`config.mk`:
```
export PLATFORM = asap7
export DESIGN_NAME = mac_preadd_accum_stream_flat
export DESIGN_NICKNAME = d
export VERILOG_FILES = /design/src/rtl/mac_preadd_accum_stream_pkg.sv /design/src/rtl/mac_preadd_accum_stream_if.sv /design/src/rtl/mac_preadd_accum_stream_mul.sv /design/src/rtl/mac_preadd_accum_stream.sv /design/src/flat_wrapper.sv
export SDC_FILE = /design/constraint.sdc
export NUM_CORES = 1
export LEC_CHECK = 0
export BUFFER_PORTS_ARGS = -buffer_cell BUFx2_ASAP7_75t_R
export CAP_MARGIN = 30
export CORE_MARGIN = 1.2
export CORE_UTILIZATION = 29
export CORNER = BC
export DETAILED_ROUTE_END_ITERATION = 12
export HOLD_SLACK_MARGIN = 6.0
export PLACE_DENSITY_LB_ADDON = 0.3
export RECOVER_POWER = 25
export SYNTH_ARGS = -nofsm -noshare
export SYNTH_HDL_FRONTEND = slang
export SYNTH_SLANG_ARGS = --single-unit
```
`constraint.sdc`:
```
# times in ps, capacitances in fF
create_clock -name aclk -period 750 [get_ports aclk]
set_input_delay 150 -clock aclk [delete_from_list [all_inputs] [get_ports aclk]]
set_output_delay 150 -clock aclk [all_outputs]
set_load 10 [all_outputs]
```
`src/rtl/mac_preadd_accum_stream_pkg.sv`:
```
// Shared width helpers and pipeline constants for the pre-add MAC stream.
package mac_pkg;

  localparam int MAC_LATENCY = 3;

  function automatic int preadd_w(input int data_width);
    return data_width + 1;
  endfunction

  function automatic int prod_w(input int data_width);
    return 2 * data_width + 2;
  endfunction

  function automatic bit acc_width_ok(input int data_width, input int acc_width);
    return acc_width >= prod_w(data_width);
  endfunction

endpackage

```
`src/rtl/mac_preadd_accum_stream_if.sv`:
```
// Stream bundle for the pre-add MAC: operand input side and result output side.
interface mac_stream_if #(
  parameter int DATA_WIDTH = 16,
  parameter int ACC_WIDTH  = 40,
  parameter int CNT_WIDTH  = 16
);
  logic                  accum_en;
  logic                  s_valid;
  logic                  s_ready;
  logic [DATA_WIDTH-1:0] a_data;
  logic [DATA_WIDTH-1:0] b_data;
  logic [DATA_WIDTH-1:0] c_data;
  logic [DATA_WIDTH-1:0] d_data;
  logic                  s_last;
  logic                  m_valid;
  logic                  m_ready;
  logic [ACC_WIDTH-1:0]  m_data;
  logic                  m_last;
  logic [CNT_WIDTH-1:0]  m_beats;
  logic                  m_ovf;

  modport slave (
    input  accum_en, s_valid, a_data, b_data, c_data, d_data, s_last, m_ready,
    output s_ready, m_valid, m_data, m_last, m_beats, m_ovf
  );

  modport master (
    output accum_en, s_valid, a_data, b_data, c_data, d_data, s_last, m_ready,
    input  s_ready, m_valid, m_data, m_last, m_beats, m_ovf
  );
endinterface

```
`src/rtl/mac_preadd_accum_stream_mul.sv`:
```
// Stages 1 and 2 of the MAC: full-width pre-adders then the product, with sideband.
module mac_preadd_mul
  import mac_pkg::*;
#(
  parameter int DATA_WIDTH = 16
) (
  input  logic                               aclk,
  input  logic                               aresetn,
  input  logic                               en,
  input  logic                               valid,
  input  logic                               last,
  input  logic                               mode,
  input  logic [DATA_WIDTH-1:0]              a,
  input  logic [DATA_WIDTH-1:0]              b,
  input  logic [DATA_WIDTH-1:0]              c,
  input  logic [DATA_WIDTH-1:0]              d,
  output logic                               prod_valid,
  output logic                               prod_last,
  output logic                               prod_mode,
  output logic [prod_w(DATA_WIDTH)-1:0]      prod
);

  localparam int PW = preadd_w(DATA_WIDTH);
  localparam int MW = prod_w(DATA_WIDTH);

  logic          s1_valid;
  logic          s1_last;
  logic          s1_mode;
  logic [PW-1:0] sum_ab;
  logic [PW-1:0] sum_cd;

  // Pre-adders keep the carry bit so all-ones operands are not truncated
  always_ff @(posedge aclk) begin
    if (!aresetn) begin
      s1_valid <= 1'b0;
      s1_last  <= 1'b0;
      s1_mode  <= 1'b0;
      sum_ab   <= '0;
      sum_cd   <= '0;
    end else if (en) begin
      s1_valid <= valid;
      s1_last  <= last;
      s1_mode  <= mode;
      sum_ab   <= PW'(a) + PW'(b);
      sum_cd   <= PW'(c) + PW'(d);
    end
  end

  always_ff @(posedge aclk) begin
    if (!aresetn) begin
      prod_valid <= 1'b0;
      prod_last  <= 1'b0;
      prod_mode  <= 1'b0;
      prod       <= '0;
    end else if (en) begin
      prod_valid <= s1_valid;
      prod_last  <= s1_last;
      prod_mode  <= s1_mode;
      prod       <= MW'(sum_ab) * MW'(sum_cd);
    end
  end

endmodule

```
`src/rtl/mac_preadd_accum_stream.sv`:
```
// Pre-add MAC with per-beat or per-frame accumulation and a single global stall enable.
// Optional macro MAC_ACC_SAT_EN: saturate the accumulator and report m_ovf per frame.
module mac_preadd_accum_stream
  import mac_pkg::*;
#(
  parameter int DATA_WIDTH = 16,
  parameter int ACC_WIDTH  = 40,
  parameter int CNT_WIDTH  = 16
) (
  input logic         aclk,
  input logic         aresetn,
  mac_stream_if.slave bus
);

  localparam int  MW           = prod_w(DATA_WIDTH);
  localparam bit  ACC_WIDTH_OK = acc_width_ok(DATA_WIDTH, ACC_WIDTH);

  if (!ACC_WIDTH_OK) begin : g_acc_width_check
    $error("ACC_WIDTH must be at least 2*DATA_WIDTH+2");
  end

  logic                 en;
  logic                 prod_valid;
  logic                 prod_last;
  logic                 prod_mode;
  logic [MW-1:0]        prod;
  logic [ACC_WIDTH-1:0] prod_ext;
  logic [ACC_WIDTH-1:0] acc;
  logic [ACC_WIDTH-1:0] total;
  logic [CNT_WIDTH-1:0] cnt;
  logic [CNT_WIDTH-1:0] cnt_next;
  logic                 ovf_next;
  logic                 close_frame;
  logic                 out_valid;
  logic [ACC_WIDTH-1:0] out_data;
  logic                 out_last;
  logic [CNT_WIDTH-1:0] out_beats;
  logic                 out_ovf;

  // Every stage moves together whenever the output register can take a new value
  assign en          = !out_valid || bus.m_ready;
  assign bus.s_ready = aresetn && en;

  mac_preadd_mul #(
    .DATA_WIDTH (DATA_WIDTH)
  ) u_preadd_mul (
    .aclk       (aclk),
    .aresetn    (aresetn),
    .en         (en),
    .valid      (bus.s_valid),
    .last       (bus.s_last),
    .mode       (bus.accum_en),
    .a          (bus.a_data),
    .b          (bus.b_data),
    .c          (bus.c_data),
    .d          (bus.d_data),
    .prod_valid (prod_valid),
    .prod_last  (prod_last),
    .prod_mode  (prod_mode),
    .prod       (prod)
  );

  assign close_frame = !prod_mode || prod_last;

`ifdef MAC_ACC_SAT_EN
  logic [ACC_WIDTH:0] raw_sum;
  logic               acc_ovf;

  always_comb begin
    prod_ext = ACC_WIDTH'(prod);
    raw_sum  = {1'b0, acc} + {1'b0, prod_ext};
    total    = raw_sum[ACC_WIDTH] ? '1 : raw_sum[ACC_WIDTH-1:0];
    ovf_next = acc_ovf || raw_sum[ACC_WIDTH];
    cnt_next = (&cnt) ? cnt : cnt + CNT_WIDTH'(1);
  end

  // Overflow is sticky for the open frame and cleared whenever a frame closes
  always_ff @(posedge aclk) begin
    if (!aresetn) begin
      acc_ovf <= 1'b0;
    end else if (en && prod_valid) begin
      acc_ovf <= close_frame ? 1'b0 : ovf_next;
    end
  end
`else
  always_comb begin
    prod_ext = ACC_WIDTH'(prod);
    total    = acc + prod_ext;
    ovf_next = 1'b0;
    cnt_next = (&cnt) ? cnt : cnt + CNT_WIDTH'(1);
  end
`endif

  always_ff @(posedge aclk) begin
    if (!aresetn) begin
      acc       <= '0;
      cnt       <= '0;
      out_valid <= 1'b0;
      out_data  <= '0;
      out_last  <= 1'b0;
      out_beats <= '0;
      out_ovf   <= 1'b0;
    end else if (en) begin
      if (prod_valid && close_frame) begin
        out_valid <= 1'b1;
        out_last  <= 1'b1;
        out_data  <= total;
        out_beats <= cnt_next;
        out_ovf   <= ovf_next;
        acc       <= '0;
        cnt       <= '0;
      end else if (prod_valid) begin
        acc       <= total;
        cnt       <= cnt_next;
        out_valid <= 1'b0;
      end else begin
        out_valid <= 1'b0;
      end
    end
  end

  assign bus.m_valid = out_valid;
  assign bus.m_data  = out_data;
  assign bus.m_last  = out_last;
  assign bus.m_beats = out_beats;
  assign bus.m_ovf   = out_ovf;

endmodule

```
`src/flat_wrapper.sv`:
```
// flat-port wrapper written by rule: the top's interface ports become plain ports
module mac_preadd_accum_stream_flat import mac_pkg::*;
#(
  parameter int DATA_WIDTH = 16,
  parameter int ACC_WIDTH  = 40,
  parameter int CNT_WIDTH  = 16
)
  (aclk, aresetn, bus_accum_en, bus_s_valid, bus_a_data, bus_b_data, bus_c_data, bus_d_data, bus_s_last, bus_m_ready, bus_s_ready, bus_m_valid, bus_m_data, bus_m_last, bus_m_beats, bus_m_ovf);
  mac_stream_if #(.DATA_WIDTH(DATA_WIDTH), .ACC_WIDTH(ACC_WIDTH), .CNT_WIDTH(CNT_WIDTH)) bus_i ();
  input logic aclk;
  input logic aresetn;
  input wire logic [$bits(bus_i.accum_en)-1:0] bus_accum_en;
  input wire logic [$bits(bus_i.s_valid)-1:0] bus_s_valid;
  input wire logic [$bits(bus_i.a_data)-1:0] bus_a_data;
  input wire logic [$bits(bus_i.b_data)-1:0] bus_b_data;
  input wire logic [$bits(bus_i.c_data)-1:0] bus_c_data;
  input wire logic [$bits(bus_i.d_data)-1:0] bus_d_data;
  input wire logic [$bits(bus_i.s_last)-1:0] bus_s_last;
  input wire logic [$bits(bus_i.m_ready)-1:0] bus_m_ready;
  output wire logic [$bits(bus_i.s_ready)-1:0] bus_s_ready;
  output wire logic [$bits(bus_i.m_valid)-1:0] bus_m_valid;
  output wire logic [$bits(bus_i.m_data)-1:0] bus_m_data;
  output wire logic [$bits(bus_i.m_last)-1:0] bus_m_last;
  output wire logic [$bits(bus_i.m_beats)-1:0] bus_m_beats;
  output wire logic [$bits(bus_i.m_ovf)-1:0] bus_m_ovf;
  assign bus_i.accum_en = bus_accum_en;
  assign bus_i.s_valid = bus_s_valid;
  assign bus_i.a_data = bus_a_data;
  assign bus_i.b_data = bus_b_data;
  assign bus_i.c_data = bus_c_data;
  assign bus_i.d_data = bus_d_data;
  assign bus_i.s_last = bus_s_last;
  assign bus_i.m_ready = bus_m_ready;
  assign bus_s_ready = bus_i.s_ready;
  assign bus_m_valid = bus_i.m_valid;
  assign bus_m_data = bus_i.m_data;
  assign bus_m_last = bus_i.m_last;
  assign bus_m_beats = bus_i.m_beats;
  assign bus_m_ovf = bus_i.m_ovf;
  mac_preadd_accum_stream #(.DATA_WIDTH(DATA_WIDTH), .ACC_WIDTH(ACC_WIDTH), .CNT_WIDTH(CNT_WIDTH)) u_core (.aclk(aclk), .aresetn(aresetn), .bus(bus_i));
endmodule
```
==> metrics.txt, run 1 <==
post-synth net total approximately 2.7k; sequential fraction of the synthesis area around a fifth; R2R setup slack 43 ps; die footprint between 0.001 and 0.0015 mm²; maximum fanout along the worst path 9; # hold bufs at CTS 0; n_diodes 0; Detailed Place HPWL between 4000 and 5000 µm; Die Span Y around 34 µm; gr usage total under 10%; fin crit share ~94%; RD Place Congestion 0.558; Hold/Removal Path Class reg2reg; Fillers 4685; Final setup viols 0; Min Clock Period, post-route between 700 and 800 ps; worst min-delay path startpoint u_core.bus.m_data[20]$_SDFFE_PN0P_; post-synthesis xor/xnor area fraction between 10 and 15%; status complete, but fails checks; die width ~34 µm; P_sw around 1.1 mW; sw frac 42.2%; Nets between 2k and 3k; Setup WS post-layout 43.0 ps; VDD IR-drop max about 3.4 mV; Hold Crit Endpoint u_core.bus.m_data[20]$_SDFFE_PN0P_; startpoint types flip-flop; setup_tns 0 ps; sequential share of power 20.0%; Clock power frac 17.4%; Via density 6.65; worst r2r dst u_core.u_preadd_mul.prod[33]$_SDFFE_PN0P_; first-pass GRT wire length between 9000 and 10000 µm; Rel. slew slack -37.8%; WS Path Type reg2reg; worst slew pin tran roughly 440 ps; Max Freq 1.41 GHz; fin. max-slew vios about 110; R2R depth 24; hold path depth 1; largest family of logic cells by synthesized area adder cells; iteration count of the initial detailed-routing pass 4; Overflow after GRT 0; CP arrival about 760 ps; H-tree lvl count 4; Mapped Avg Cell Area 0.118 µm²; Detail Route Antenna Nets 0; Synth warnings 1; Synth cell types 43; Comb power frac a little over three fifths; Initial Utilization between 20% and 30%; routed wire length between 5000 and 6000 µm; CP Capture Type flip-flop; failing checks max-capacitance violations, max-slew violations; placeable core area 969 µm²; Root Driver BUFx8; vias 18.4k; CTS tree built; share of cells above drive strength 1 ~33%; clk sinks approximately 190; M4 wire len approximately 440 µm; Synth Instances roughly 2.4k; IO buf count 128; Synth Register Bits 188; WL/cell ~2.1 µm; Critical R2R Launch u_core.u_preadd_mul.sum_cd[2]$_SDFFE_PN0P_; Reg clk slew, reported paths 15 ps; total of max-cap violations 1; num rows 115; WP data required 802 ps; Compound-Gate Fraction of Synth Area 13.6%; dpl ws approximately 34 ps; Routed M3 length about 2700 µm; post-synthesis simple-gate area fraction about a fifth; Clk Latency, worst-skew pair roughly 68 ps; Hold Fails Final Rpt 0; mapped cell area roughly 280 µm²; leakage roughly 210 nW; Fin Clk Skew about 10 ps; final non-filler cell total approximately 2.8k; largest net degree at the start of global routing about 110; Bufs on Longest Clock Path 2; placed inst area about 300 µm²; Inst Count DP 2734; Power Density around 8400 mW/mm²; Area growth syn-to-layout 7.13%; number of global-route vias before repair 17.4k; Post-Layout Inst Area about 300 µm²; I/O pins between 100 and 150; RSZ-0062 raised after global routing false; drc violations 0; M2 WL ~2600 µm; DRT iter0 DRCs around 420; Adder-Cell Fraction of Synth Area a little over a fifth; cell internal pwr roughly 1.5 mW; Num CTS Buffers 17
## what timing repair did
item	CTS	global route
setup buffers	0	2
setup endpoints to repair	0	1
resized for setup	0	0
## metal layers
metal  GRT usage (%)  part of all wire, %
M2              16.3                   45
M3              11.8                   46
M5             0.964                  1.4
M4              1.85                  7.6
M6                 0                    0
M7                 0                    0
## cells in the final DEF, fill, tap and decap left out, types with 48 or more instances in the layout
master and n:
AND2x2 75, MAJx2 98, FAx1 237, INVx1 523, NAND2x1 107, BUFx2 129, OAI22x1 60, OA21x2 58
NOR2x1 314, OA211x2 70, XOR2x2 86, XNOR2x2 140, DFFHQNx1 188, OR2x2 71, AO21x1 48
## power groups by stage
stage                     sequential (mW)  clock, mW  combinational, mW
after global routing                0.515      0.464               1.68
after global placement              0.524          0               1.60
final                               0.511      0.445               1.60
after detailed placement            0.524          0               1.60
after CTS                           0.512      0.452               1.60
after floorplan                     0.492          0               1.50
## cell type report
class                           count  area (µm²)  area share [%]
Timing Repair Buffer              175        13.4            4.42
Multi-Input combinational cell   1561         196            64.5
Clock inverter                     12        2.71           0.892
Tap cell                          288        8.40            2.76
Clock buffer                       19        5.77            1.90
Sequential cell                   188        54.8            18.0
Tie cell                            1      0.0437          0.0144
Inverter                          523        22.9            7.52
## through the flow
step | util, % | hold WS (ps) | power (mW)
finish | 31.4 | 35.5 | 2.55
global route | 31.4 | 36.1 | 2.65
CTS | 31.4 | 35.7 | 2.57
detailed placement | 30.5 | 35.5 | 2.13
global placement | 30.5 | 35.4 | 2.12
floorplan | - | 34.3 | 1.99
## how the worst max path moves through the flow
stage,from,end,slack [ps],cells after the start
after CTS,u_core.u_preadd_mul.sum_cd[2]$_SDFFE_PN0P_,u_core.u_preadd_mul.prod[33]$_SDFFE_PN0P_,21,23
after global placement,u_core.u_preadd_mul.sum_cd[2]$_SDFFE_PN0P_,u_core.u_preadd_mul.prod[31]$_SDFFE_PN0P_,36,23
after detailed placement,u_core.u_preadd_mul.sum_cd[2]$_SDFFE_PN0P_,u_core.u_preadd_mul.prod[31]$_SDFFE_PN0P_,34,23
after floorplan,u_core.u_preadd_mul.sum_ab[2]$_SDFFE_PN0P_,u_core.u_preadd_mul.prod[31]$_SDFFE_PN0P_,41,27
after global routing,u_core.u_preadd_mul.sum_cd[2]$_SDFFE_PN0P_,u_core.u_preadd_mul.prod[33]$_SDFFE_PN0P_,12,24
final,u_core.u_preadd_mul.sum_cd[2]$_SDFFE_PN0P_,u_core.u_preadd_mul.prod[33]$_SDFFE_PN0P_,43,24
## registers in the layout, summed over array words and instances, names as in the netlist, 16 cells and up
register and count:
u_core.acc 40, u_core.bus.m_beats 16, u_core.bus.m_data 40, u_core.cnt 16, u_core.u_preadd_mul.prod 34, u_core.u_preadd_mul.sum_ab 17
u_core.u_preadd_mul.sum_cd 17
## cell usage after synthesis, drive strengths merged
library cell / count / area share, %
AO221: 3 / 0.15
AO22: 5 / 0.23
AND3: 32 / 0.99
OR4: 14 / 0.50
INV: 523 / 8.1
AO33: 2 / 0.10
OA31: 4 / 0.31
OR2: 71 / 2.2
OA33: 1 / 0.051
TIELO: 1 / 0.015
MAJ: 98 / 4.5
AO21: 49 / 1.5
AO32: 34 / 1.4
OR5: 1 / 0.041
OA222: 1 / 0.062
AO211: 1 / 0.082
BUF: 136 / 3.6
NAND3: 1 / 0.056
AND2: 75 / 2.3
OR3: 45 / 1.4
DFFHQN: 188 / 19
NAND2: 107 / 3.3
OA21: 58 / 2.1
OA22: 3 / 0.15
XNOR2: 141 / 8.0
OA211: 70 / 2.9
AO31: 1 / 0.082
NOR3: 1 / 0.056
OAI22: 60 / 3.1
AND4: 8 / 0.29
OAI21: 17 / 0.70
XOR2: 86 / 4.9
AND5: 2 / 0.082
AOI21: 11 / 0.45
NOR2: 317 / 9.8
AOI211: 5 / 0.31
FA: 237 / 17
## cell families after synthesis
group / after synthesis
other: 1
flip-flops: 188
AO/OA/AOI/OAI: 325
XOR/XNOR: 227
adder cells (fa/ha/maj): 335
AND/OR/NAND/NOR: 674
buffers and inverters: 659
## worst max-delay path: stages, from the launching register on
cell and delay, ps:
DFFHQNx1 64, NOR2x1 24, FAx1 35, INVx1 14, FAx1 40, BUFx3 18, OR2x2 19, NOR2x1 12
FAx1 50, XOR2x2 32, FAx1 78, INVx1 24, FAx1 26, MAJx2 25, MAJx2 22, OA21x2 21
OR4x1 31, AO21x1 23, OA211x2 28, OA31x2 20, OA21x2 19, OA21x2 18, OA21x2 17, OA211x2 22
AOI211x1 10
(Power assumes the default switching activity.)
==> run 2, diff against run 1 <==
--- a/config.mk
+++ b/config.mk
@@ -12,7 +12,7 @@
 export CORNER = BC
 export DETAILED_ROUTE_END_ITERATION = 12
 export HOLD_SLACK_MARGIN = 6.0
-export PLACE_DENSITY_LB_ADDON = 0.3
+export PLACE_DENSITY = 0.47
 export RECOVER_POWER = 25
 export SYNTH_ARGS = -nofsm -noshare
 export SYNTH_HDL_FRONTEND = slang
==> constraint.sdc (replaced) <==
# times in ps, capacitances in fF
create_clock -name aclk -period 890 [get_ports aclk]
set_input_delay 178 -clock aclk [delete_from_list [all_inputs] [get_ports aclk]]
set_output_delay 178 -clock aclk [all_outputs]
set_load 10 [all_outputs]
==> run 2 against run 1 <==
Cell count fell by 0.69%. The flow still finishes with violations (max-capacitance violations, max-slew violations). Clock power down 14%. Via count up 0.36%. Highest routed layer unchanged. Critical endpoint unchanged. Clock skew is 5.1 ps higher.
==> metrics.txt, run 2 (synthesized netlist as in run 1, its figures left out) <==
# hold bufs at CTS 0 (unchanged); RSZ-0062 raised after global routing false; number of global-route vias before repair 18.2k (+4.2%); Initial Utilization 29.3% (unchanged); Hold/Removal Path Class reg2reg; placeable core area 969 µm² (unchanged); vias 18.5k (+0.36%); failing checks max-capacitance violations, max-slew violations; I/O pins 130 (unchanged); worst slew pin tran 355 ps (-85.4 ps); drc violations 0 (unchanged); total of max-cap violations 1 (unchanged); H-tree lvl count 4 (unchanged); Area growth syn-to-layout 6.75%; WL/cell 2.24 µm (+6.5%); Final setup viols 0 (unchanged); number of buffers added for setup after CTS 0 (unchanged); die width 33.7 µm (unchanged); WP data required 944 ps (+142 ps); most common cell after layout, fill and taps aside INVx1; setup_tns 0 ps (unchanged); Num CTS Buffers 17 (unchanged); iteration count of the initial detailed-routing pass 3 (-1); Die Span Y 33.7 µm (unchanged); # resized after CTS 0 (unchanged); Hold Fails Final Rpt 0 (unchanged); Rel. slew slack -11.1% (+27 points); status complete, but fails checks; clk sinks 188 (unchanged); WS Path Type reg2reg; Reg clk slew, reported paths 16 ps (about the same); Fin Clk Skew 15.1 ps (+5.06 ps); leakage 211 nW (-0.83%); Overflow after GRT 0 (unchanged); Min Clock Period, post-route 744 ps (+36.7 ps); Detail Route Antenna Nets 0 (unchanged); Inst Count DP 2715 (-0.69%); num rows 115 (unchanged); RD Place Congestion 0.557 (-0.11%); die footprint 0.00113 mm² (unchanged); CP arrival 798 ps (+39 ps); routed wire length 6160 µm (+5.7%); final non-filler cell total 2748 (-0.69%); final core utilization 31.3% (-0.11 points); CTS tree built; Root Driver BUFx8; fin. max-slew vios 39 (-63%); VDD IR-drop max 2.38 mV (-30%); share of cells above drive strength 1 32.6% (-0.52 points); commonest cells after routing, fill and taps aside INVx1, NOR2x1, FAx1, DFFHQNx1, XNOR2x2; Fillers 4536 (-3.2%); Power Density 7130 mW/mm² (-15%); startpoint types flip-flop; largest net degree at the start of global routing 104 (-0.95%); Detailed Place HPWL 4840 µm (+3.0%); IO buf count 128 (unchanged); Bufs on Longest Clock Path 2 (unchanged); Via density 6.72 (+1.1%); Max Freq 1.34 GHz (-4.9%); Nets 2754 (-0.72%); gr usage total 6.67% (+0.34 points); first-pass GRT wire length 9790 µm (+5.2%); Clk Latency, worst-skew pair 69 ps (+2 ps); n_diodes 0 (unchanged); DRT iter0 DRCs 356 (-16%); fin crit share 83.6% (-11 points); maximum fanout along the worst path 11 (+2); CP Capture Type flip-flop
[run 2: stage by stage]
step / total power, mW / cell area [µm²] / hold WS (ps) / setup slack [ps]
floorplan: 1.68 / 284 / 34.3 / 181
CTS: 2.18 / 303 / 35.8 / 140
finish: 2.16 / 303 / 35.7 / 146
detailed placement: 1.80 / 294 / 35.6 / 147
global route: 2.26 / 303 / 35.8 / 117
global placement: 1.79 / 294 / 35.4 / 151
[run 2: cell type report]
| class | instances | area, µm² | area share (%) |
|---|---|---|---|
| Clock buffer | 19 | 5.98 | 1.97 |
| Tie cell | 1 | 0.0437 | 0.0144 |
| Multi-Input combinational cell | 1561 | 196 | 64.7 |
| Clock inverter | 13 | 3.19 | 1.05 |
| Tap cell | 288 | 8.40 | 2.77 |
| Timing Repair Buffer | 155 | 11.6 | 3.84 |
| Sequential cell | 188 | 54.8 | 18.1 |
| Inverter | 523 | 22.9 | 7.55 |
[run 2: final timing paths]
kind                                                            startpoint                                        end  slack [ps]  cells after the start
worst max-delay path            u_core.u_preadd_mul.sum_ab[2]$_SDFFE_PN0P_  u_core.u_preadd_mul.prod[33]$_SDFFE_PN0P_         146                     25
worst min-delay path                     u_core.bus.m_data[3]$_SDFFE_PN0P_          u_core.bus.m_data[3]$_SDFFE_PN0P_          36                      1
worst max register to register  u_core.u_preadd_mul.sum_ab[2]$_SDFFE_PN0P_  u_core.u_preadd_mul.prod[33]$_SDFFE_PN0P_         146                     25
worst min register to register           u_core.bus.m_data[3]$_SDFFE_PN0P_          u_core.bus.m_data[3]$_SDFFE_PN0P_          36                      1
[run 2: routing by layer]
metal	up-vias	wire [µm]	track usage (%)
M7	-	0	0
M6	0	0	0
M5	0	81	1.07
M4	89	351	1.41
M3	635	3000	13.2
M2	10800	2730	16.6
M1	6975	-	-
[run 2: worst max-delay path: stages (launching register included)]
cell and delay (ps):
DFFHQNx1 78, NOR2x1 22, FAx1 78, XNOR2x2 38
OR3x1 26, INVx1 15, FAx1 38, INVx1 16
OAI21x1 9, OR2x2 17, INVx1 8, FAx1 78
INVx1 25, FAx1 26, MAJx2 26, MAJx2 22
OA21x2 21, OR4x1 29, AO21x1 23, OA211x2 29
OA31x2 20, OA21x2 19, OA21x2 18, OA21x2 17
OA211x2 22, AOI211x1 11
[run 2: power breakdown]
group / leakage (nW) / total [mW] / switching (mW) / internal (mW)
clock network: 7.68 / 0.383 / 0.170 / 0.213
registers: 30.7 / 0.448 / 0.0725 / 0.376
logic: 172 / 1.33 / 0.675 / 0.655
==> run 3, diff against run 2 <==
--- a/config.mk
+++ b/config.mk
@@ -5,6 +5,7 @@
 export SDC_FILE = /design/constraint.sdc
 export NUM_CORES = 1
 export LEC_CHECK = 0
+export ABC_AREA = 1
 export BUFFER_PORTS_ARGS = -buffer_cell BUFx2_ASAP7_75t_R
 export CAP_MARGIN = 30
 export CORE_MARGIN = 1.2
@@ -12,7 +13,7 @@
 export CORNER = BC
 export DETAILED_ROUTE_END_ITERATION = 12
 export HOLD_SLACK_MARGIN = 6.0
-export PLACE_DENSITY = 0.47
+export PLACE_DENSITY = 0.49
 export RECOVER_POWER = 25
 export SYNTH_ARGS = -nofsm -noshare
 export SYNTH_HDL_FRONTEND = slang
==> constraint.sdc (replaced) <==
# times in ps, capacitances in fF
create_clock -name aclk -period 634 [get_ports aclk]
set_input_delay 126.8 -clock aclk [delete_from_list [all_inputs] [get_ports aclk]]
set_output_delay 126.8 -clock aclk [all_outputs]
set_load 10 [all_outputs]
==> run 3 against run 2 <==
The flow now finishes without violations. Synthesized cell count rose by 4.8%. Wire length rose by 4.0%. Utilization rose by 0.83 points. Via count rose by 3.5%. Power rose by 45%. Critical path type unchanged.
==> metrics.txt, run 3 <==
Adder-Cell Fraction of Synth Area 17.1% (-4.4 points); H-tree lvl count 4 (unchanged); gr usage total 6.91% (+0.24 points); Hold/Removal Path Class reg2reg; placeable core area 974 µm² (+0.52%); maximum fanout along the worst path 17 (+6); Comb power frac 63.1% (+1.6 points); n_diodes 0 (unchanged); worst slew pin tran 181 ps (-174 ps); Clk Latency, worst-skew pair 70 ps (about the same); sequential fraction of the synthesis area 19.1% (-0.21 points); Nets 2931 (+6.4%); Compound-Gate Fraction of Synth Area 18.1% (+4.4 points); CP arrival 654 ps (-143 ps); vias 19.1k (+3.5%); post-synth net total 2831 (+4.2%); most common library cells after synthesis INVx1, NOR2x1, FAx1; first-pass GRT wire length 10100 µm (+3.5%); Bufs and invs on worst path 6 (+2); most common cell in the synthesized netlist INVx1; top cell type's share of synthesized area 19.1% (-0.21 points); clk sinks 188 (unchanged); Mapped Avg Cell Area 0.114 µm² (-3.5%); Min Clock Period, post-route 602 ps (-142 ps); RSZ-0062 raised after global routing false; num rows 115 (unchanged); sequential share of power 19.0% (-1.7 points); Initial Utilization 29.5% (+0.17 points); WP data required 686 ps (-258 ps); number of global-route vias before repair 18.8k (+3.7%); IO buf count 128 (unchanged); iteration count of the initial detailed-routing pass 5 (+2); M4 wire len 396 µm (+13%); Rel. slew slack 43.4% (+54 points); area leader, netlist DFFHQNx1; WL/cell 2.19 µm (-2.3%); largest family of logic cells by synthesized area simple AND/OR/NAND/NOR gates; ys async rst share 0% (unchanged); Final setup viols 0 (unchanged); die footprint 0.00115 mm² (+1.0%); overall power 3.13 mW (+45%); Slowest-stage cell, CP FAx1; commonest cells after routing, fill and taps aside INVx1, NOR2x1, FAx1, DFFHQNx1, XOR2x2; WS Path Type reg2reg; Synth Register Bits 188 (unchanged); Fin Clk Skew 14.0 ps (-1.11 ps); Via density 6.54 (-2.7%); Num CTS Buffers 17 (unchanged); largest net degree at the start of global routing 55 (-47%); startpoint types flip-flop; Detail Route Antenna Nets 0 (unchanged); Seq. cell area 54.9 µm² (+0.16%); post-synthesis xor/xnor area fraction 12.7% (-0.12 points); most common cell after layout, fill and taps aside INVx1; Area growth syn-to-layout 8.97%; die width 33.9 µm (+0.50%); Root Driver BUFx8; total of max-cap violations 0 (-1); post-synthesis simple-gate area fraction 20.6% (-0.38 points); mapped cell area 287 µm² (+1.1%); Synth warnings 1 (unchanged); Synth cell types 40 (-7.0%); cell internal pwr 1.81 mW (+46%); leakage 214 nW (+1.6%); P_sw 1.32 mW (+44%); share of cells above drive strength 1 28.2% (-4.5 points); Fillers 4669 (+2.9%); CP Capture Type flip-flop; cells along the critical path BUFx6f > OR2x2 > FAx1 > FAx1 > INVx1 > FAx1 > INVx1 > FAx1 > INVx1 > FAx1 > INVx1 > FAx1 > XOR2x2 > AO21x1 > AO21x1 > AO21x1 > AO21x2 > AO21x1 > AOI21x1 > INVx1 > AO21x2 > AO21x1 > XOR2x2 > AOI21x1; Synth Instances 2524 (+4.8%); Bufs on Longest Clock Path 2 (unchanged); drc violations 0 (unchanged); setup_tns 0 ps (unchanged); Clock power frac 17.9% (+0.2 points); ranking of synthesized cells by area DFFHQNx1, FAx1, NOR2x1; Hold Fails Final Rpt 0 (unchanged); Overflow after GRT 0 (unchanged); Max Freq 1.66 GHz (+24%); Crit path max-delay family adder cells; VDD IR-drop max 3.48 mV (+46%); area of the multi-input gates 197 µm² (+0.34%); RD Place Congestion 0.576 (+3.3%); I/O pins 130 (unchanged); fin. max-slew vios 0 (-100%); M2 WL 2690 µm (-1.4%); sw frac 42.1% (-0.37 points); status complete, no violations; CTS tree built; Reg clk slew, reported paths 14 ps (-2 ps); Die Span Y 33.9 µm (+0.50%); prevailing post-synth register cell DFFHQNx1; fin crit share 95.0% (+11 points); Routed M3 length 3190 µm (+6.4%); crit-path most repeated cell FAx1; routed wire length 6410 µm (+4.0%); DRT iter0 DRCs 391 (+9.8%); Slowest Stage Delay on Critical Path 49 ps (-29 ps); Detailed Place HPWL 5270 µm (+8.8%); Power Density 10000 mW/mm² (+40%)
[run 3: changes by cell type in the layout (fill, tap and decap cells not counted), moves of 49 or more]
| cell | previous run | this run |
|---|---|---|
| AO21x1 | 48 | 156 |
| XNOR2x2 | 140 | 47 |
| MAJx2 | 98 | 6 |
| XOR2x2 | 86 | 176 |
| AND2x2 | 75 | 157 |
| AOI21x1 | 11 | 90 |
| INVx1 | 523 | 589 |
| NOR2x1 | 314 | 377 |
| OA211x2 | 70 | 11 |
| OAI22x1 | 60 | 2 |
| NAND2x1 | 107 | 53 |
| OR2x2 | 71 | 22 |
[run 3: per-layer routing]
metal / up-vias / global-route usage, % / part of all wire (%)
M4: 102 / 1.58 / 6.2
M2: 11000 / 16.5 / 42
M3: 741 / 14.2 / 50
M6: 0 / 0 / 0.11
M1: 7317 / - / -
M7: - / 0 / 0
M5: 4 / 1.20 / 1.9
[run 3: area by class of cell]
type,instances,share of cell area [%]
Tie cell,1,0.0140
Multi-Input combinational cell,1617,62.9
Sequential cell,188,17.6
Inverter,592,8.30
Clock inverter,10,0.970
Timing Repair Buffer,207,5.40
Tap cell,288,2.69
Clock buffer,22,2.16
[run 3: stage by stage]
stage          cells  hold WS [ps]  utilization, %  setup WS (ps)  cell area, µm²
2_1_floorplan   2524          34.0               -           33.6             287
3_3_place_gp    2881          35.3            31.0           6.58             302
3_5_place_dp    2881          35.6            31.0           2.96             302
4_1_cts         2913          35.8            32.0           4.96             312
5_1_grt         2925          36.5            32.1           1.39             313
6_report        2925          35.3            32.1           31.9             313
[run 3: final timing paths]
kind | start | endpoint | slack [ps] | cells past startpoint
max | u_core.u_preadd_mul.sum_cd[7]$_SDFFE_PN0P_ | u_core.u_preadd_mul.prod[29]$_SDFFE_PN0P_ | 32 | 24
min reg2reg | u_core.bus.m_data[32]$_SDFFE_PN0P_ | u_core.bus.m_data[32]$_SDFFE_PN0P_ | 35 | 1
min | u_core.bus.m_data[32]$_SDFFE_PN0P_ | u_core.bus.m_data[32]$_SDFFE_PN0P_ | 35 | 1
max reg2reg | u_core.u_preadd_mul.sum_cd[7]$_SDFFE_PN0P_ | u_core.u_preadd_mul.prod[29]$_SDFFE_PN0P_ | 32 | 24
[run 3: power groups by stage]
stage / combinational (mW) / sequential (mW) / clock [mW]
after floorplan: 1.82 / 0.577 / 0
after global placement: 1.98 / 0.609 / 0
after detailed placement: 1.99 / 0.609 / 0
after CTS: 1.99 / 0.595 / 0.569
after global routing: 2.09 / 0.598 / 0.584
final: 1.98 / 0.594 / 0.561
[run 3: what timing repair did]
action / 4_1_cts / 5_1_grt
endpoints found under the setup margin: 0 / 4
hold buffers: 0 / 0
setup buffers: 0 / 12
resized for setup: 0 / 10
[run 3: cells by family after synthesis]
logic type      after synthesis
buf+inv                     718
simple gates                666
compound gates              481
fa+ha+maj                   243
xor+xnor                    227
flops                       188
other cells                   1
[run 3: worst reg2reg max path, stage delays in order, from the launching register on]
cell and delay (ps):
DFFHQNx1 39, BUFx6f 21, OR2x2 29, FAx1 49, FAx1 42, INVx1 15, FAx1 31, INVx1 12
FAx1 30, INVx1 14, FAx1 32, INVx1 14, FAx1 44, XOR2x2 30, AO21x1 16, AO21x1 19
AO21x1 20, AO21x2 22, AO21x1 20, AOI21x1 13, INVx1 11, AO21x2 22, AO21x1 17, XOR2x2 20
AOI21x1 8
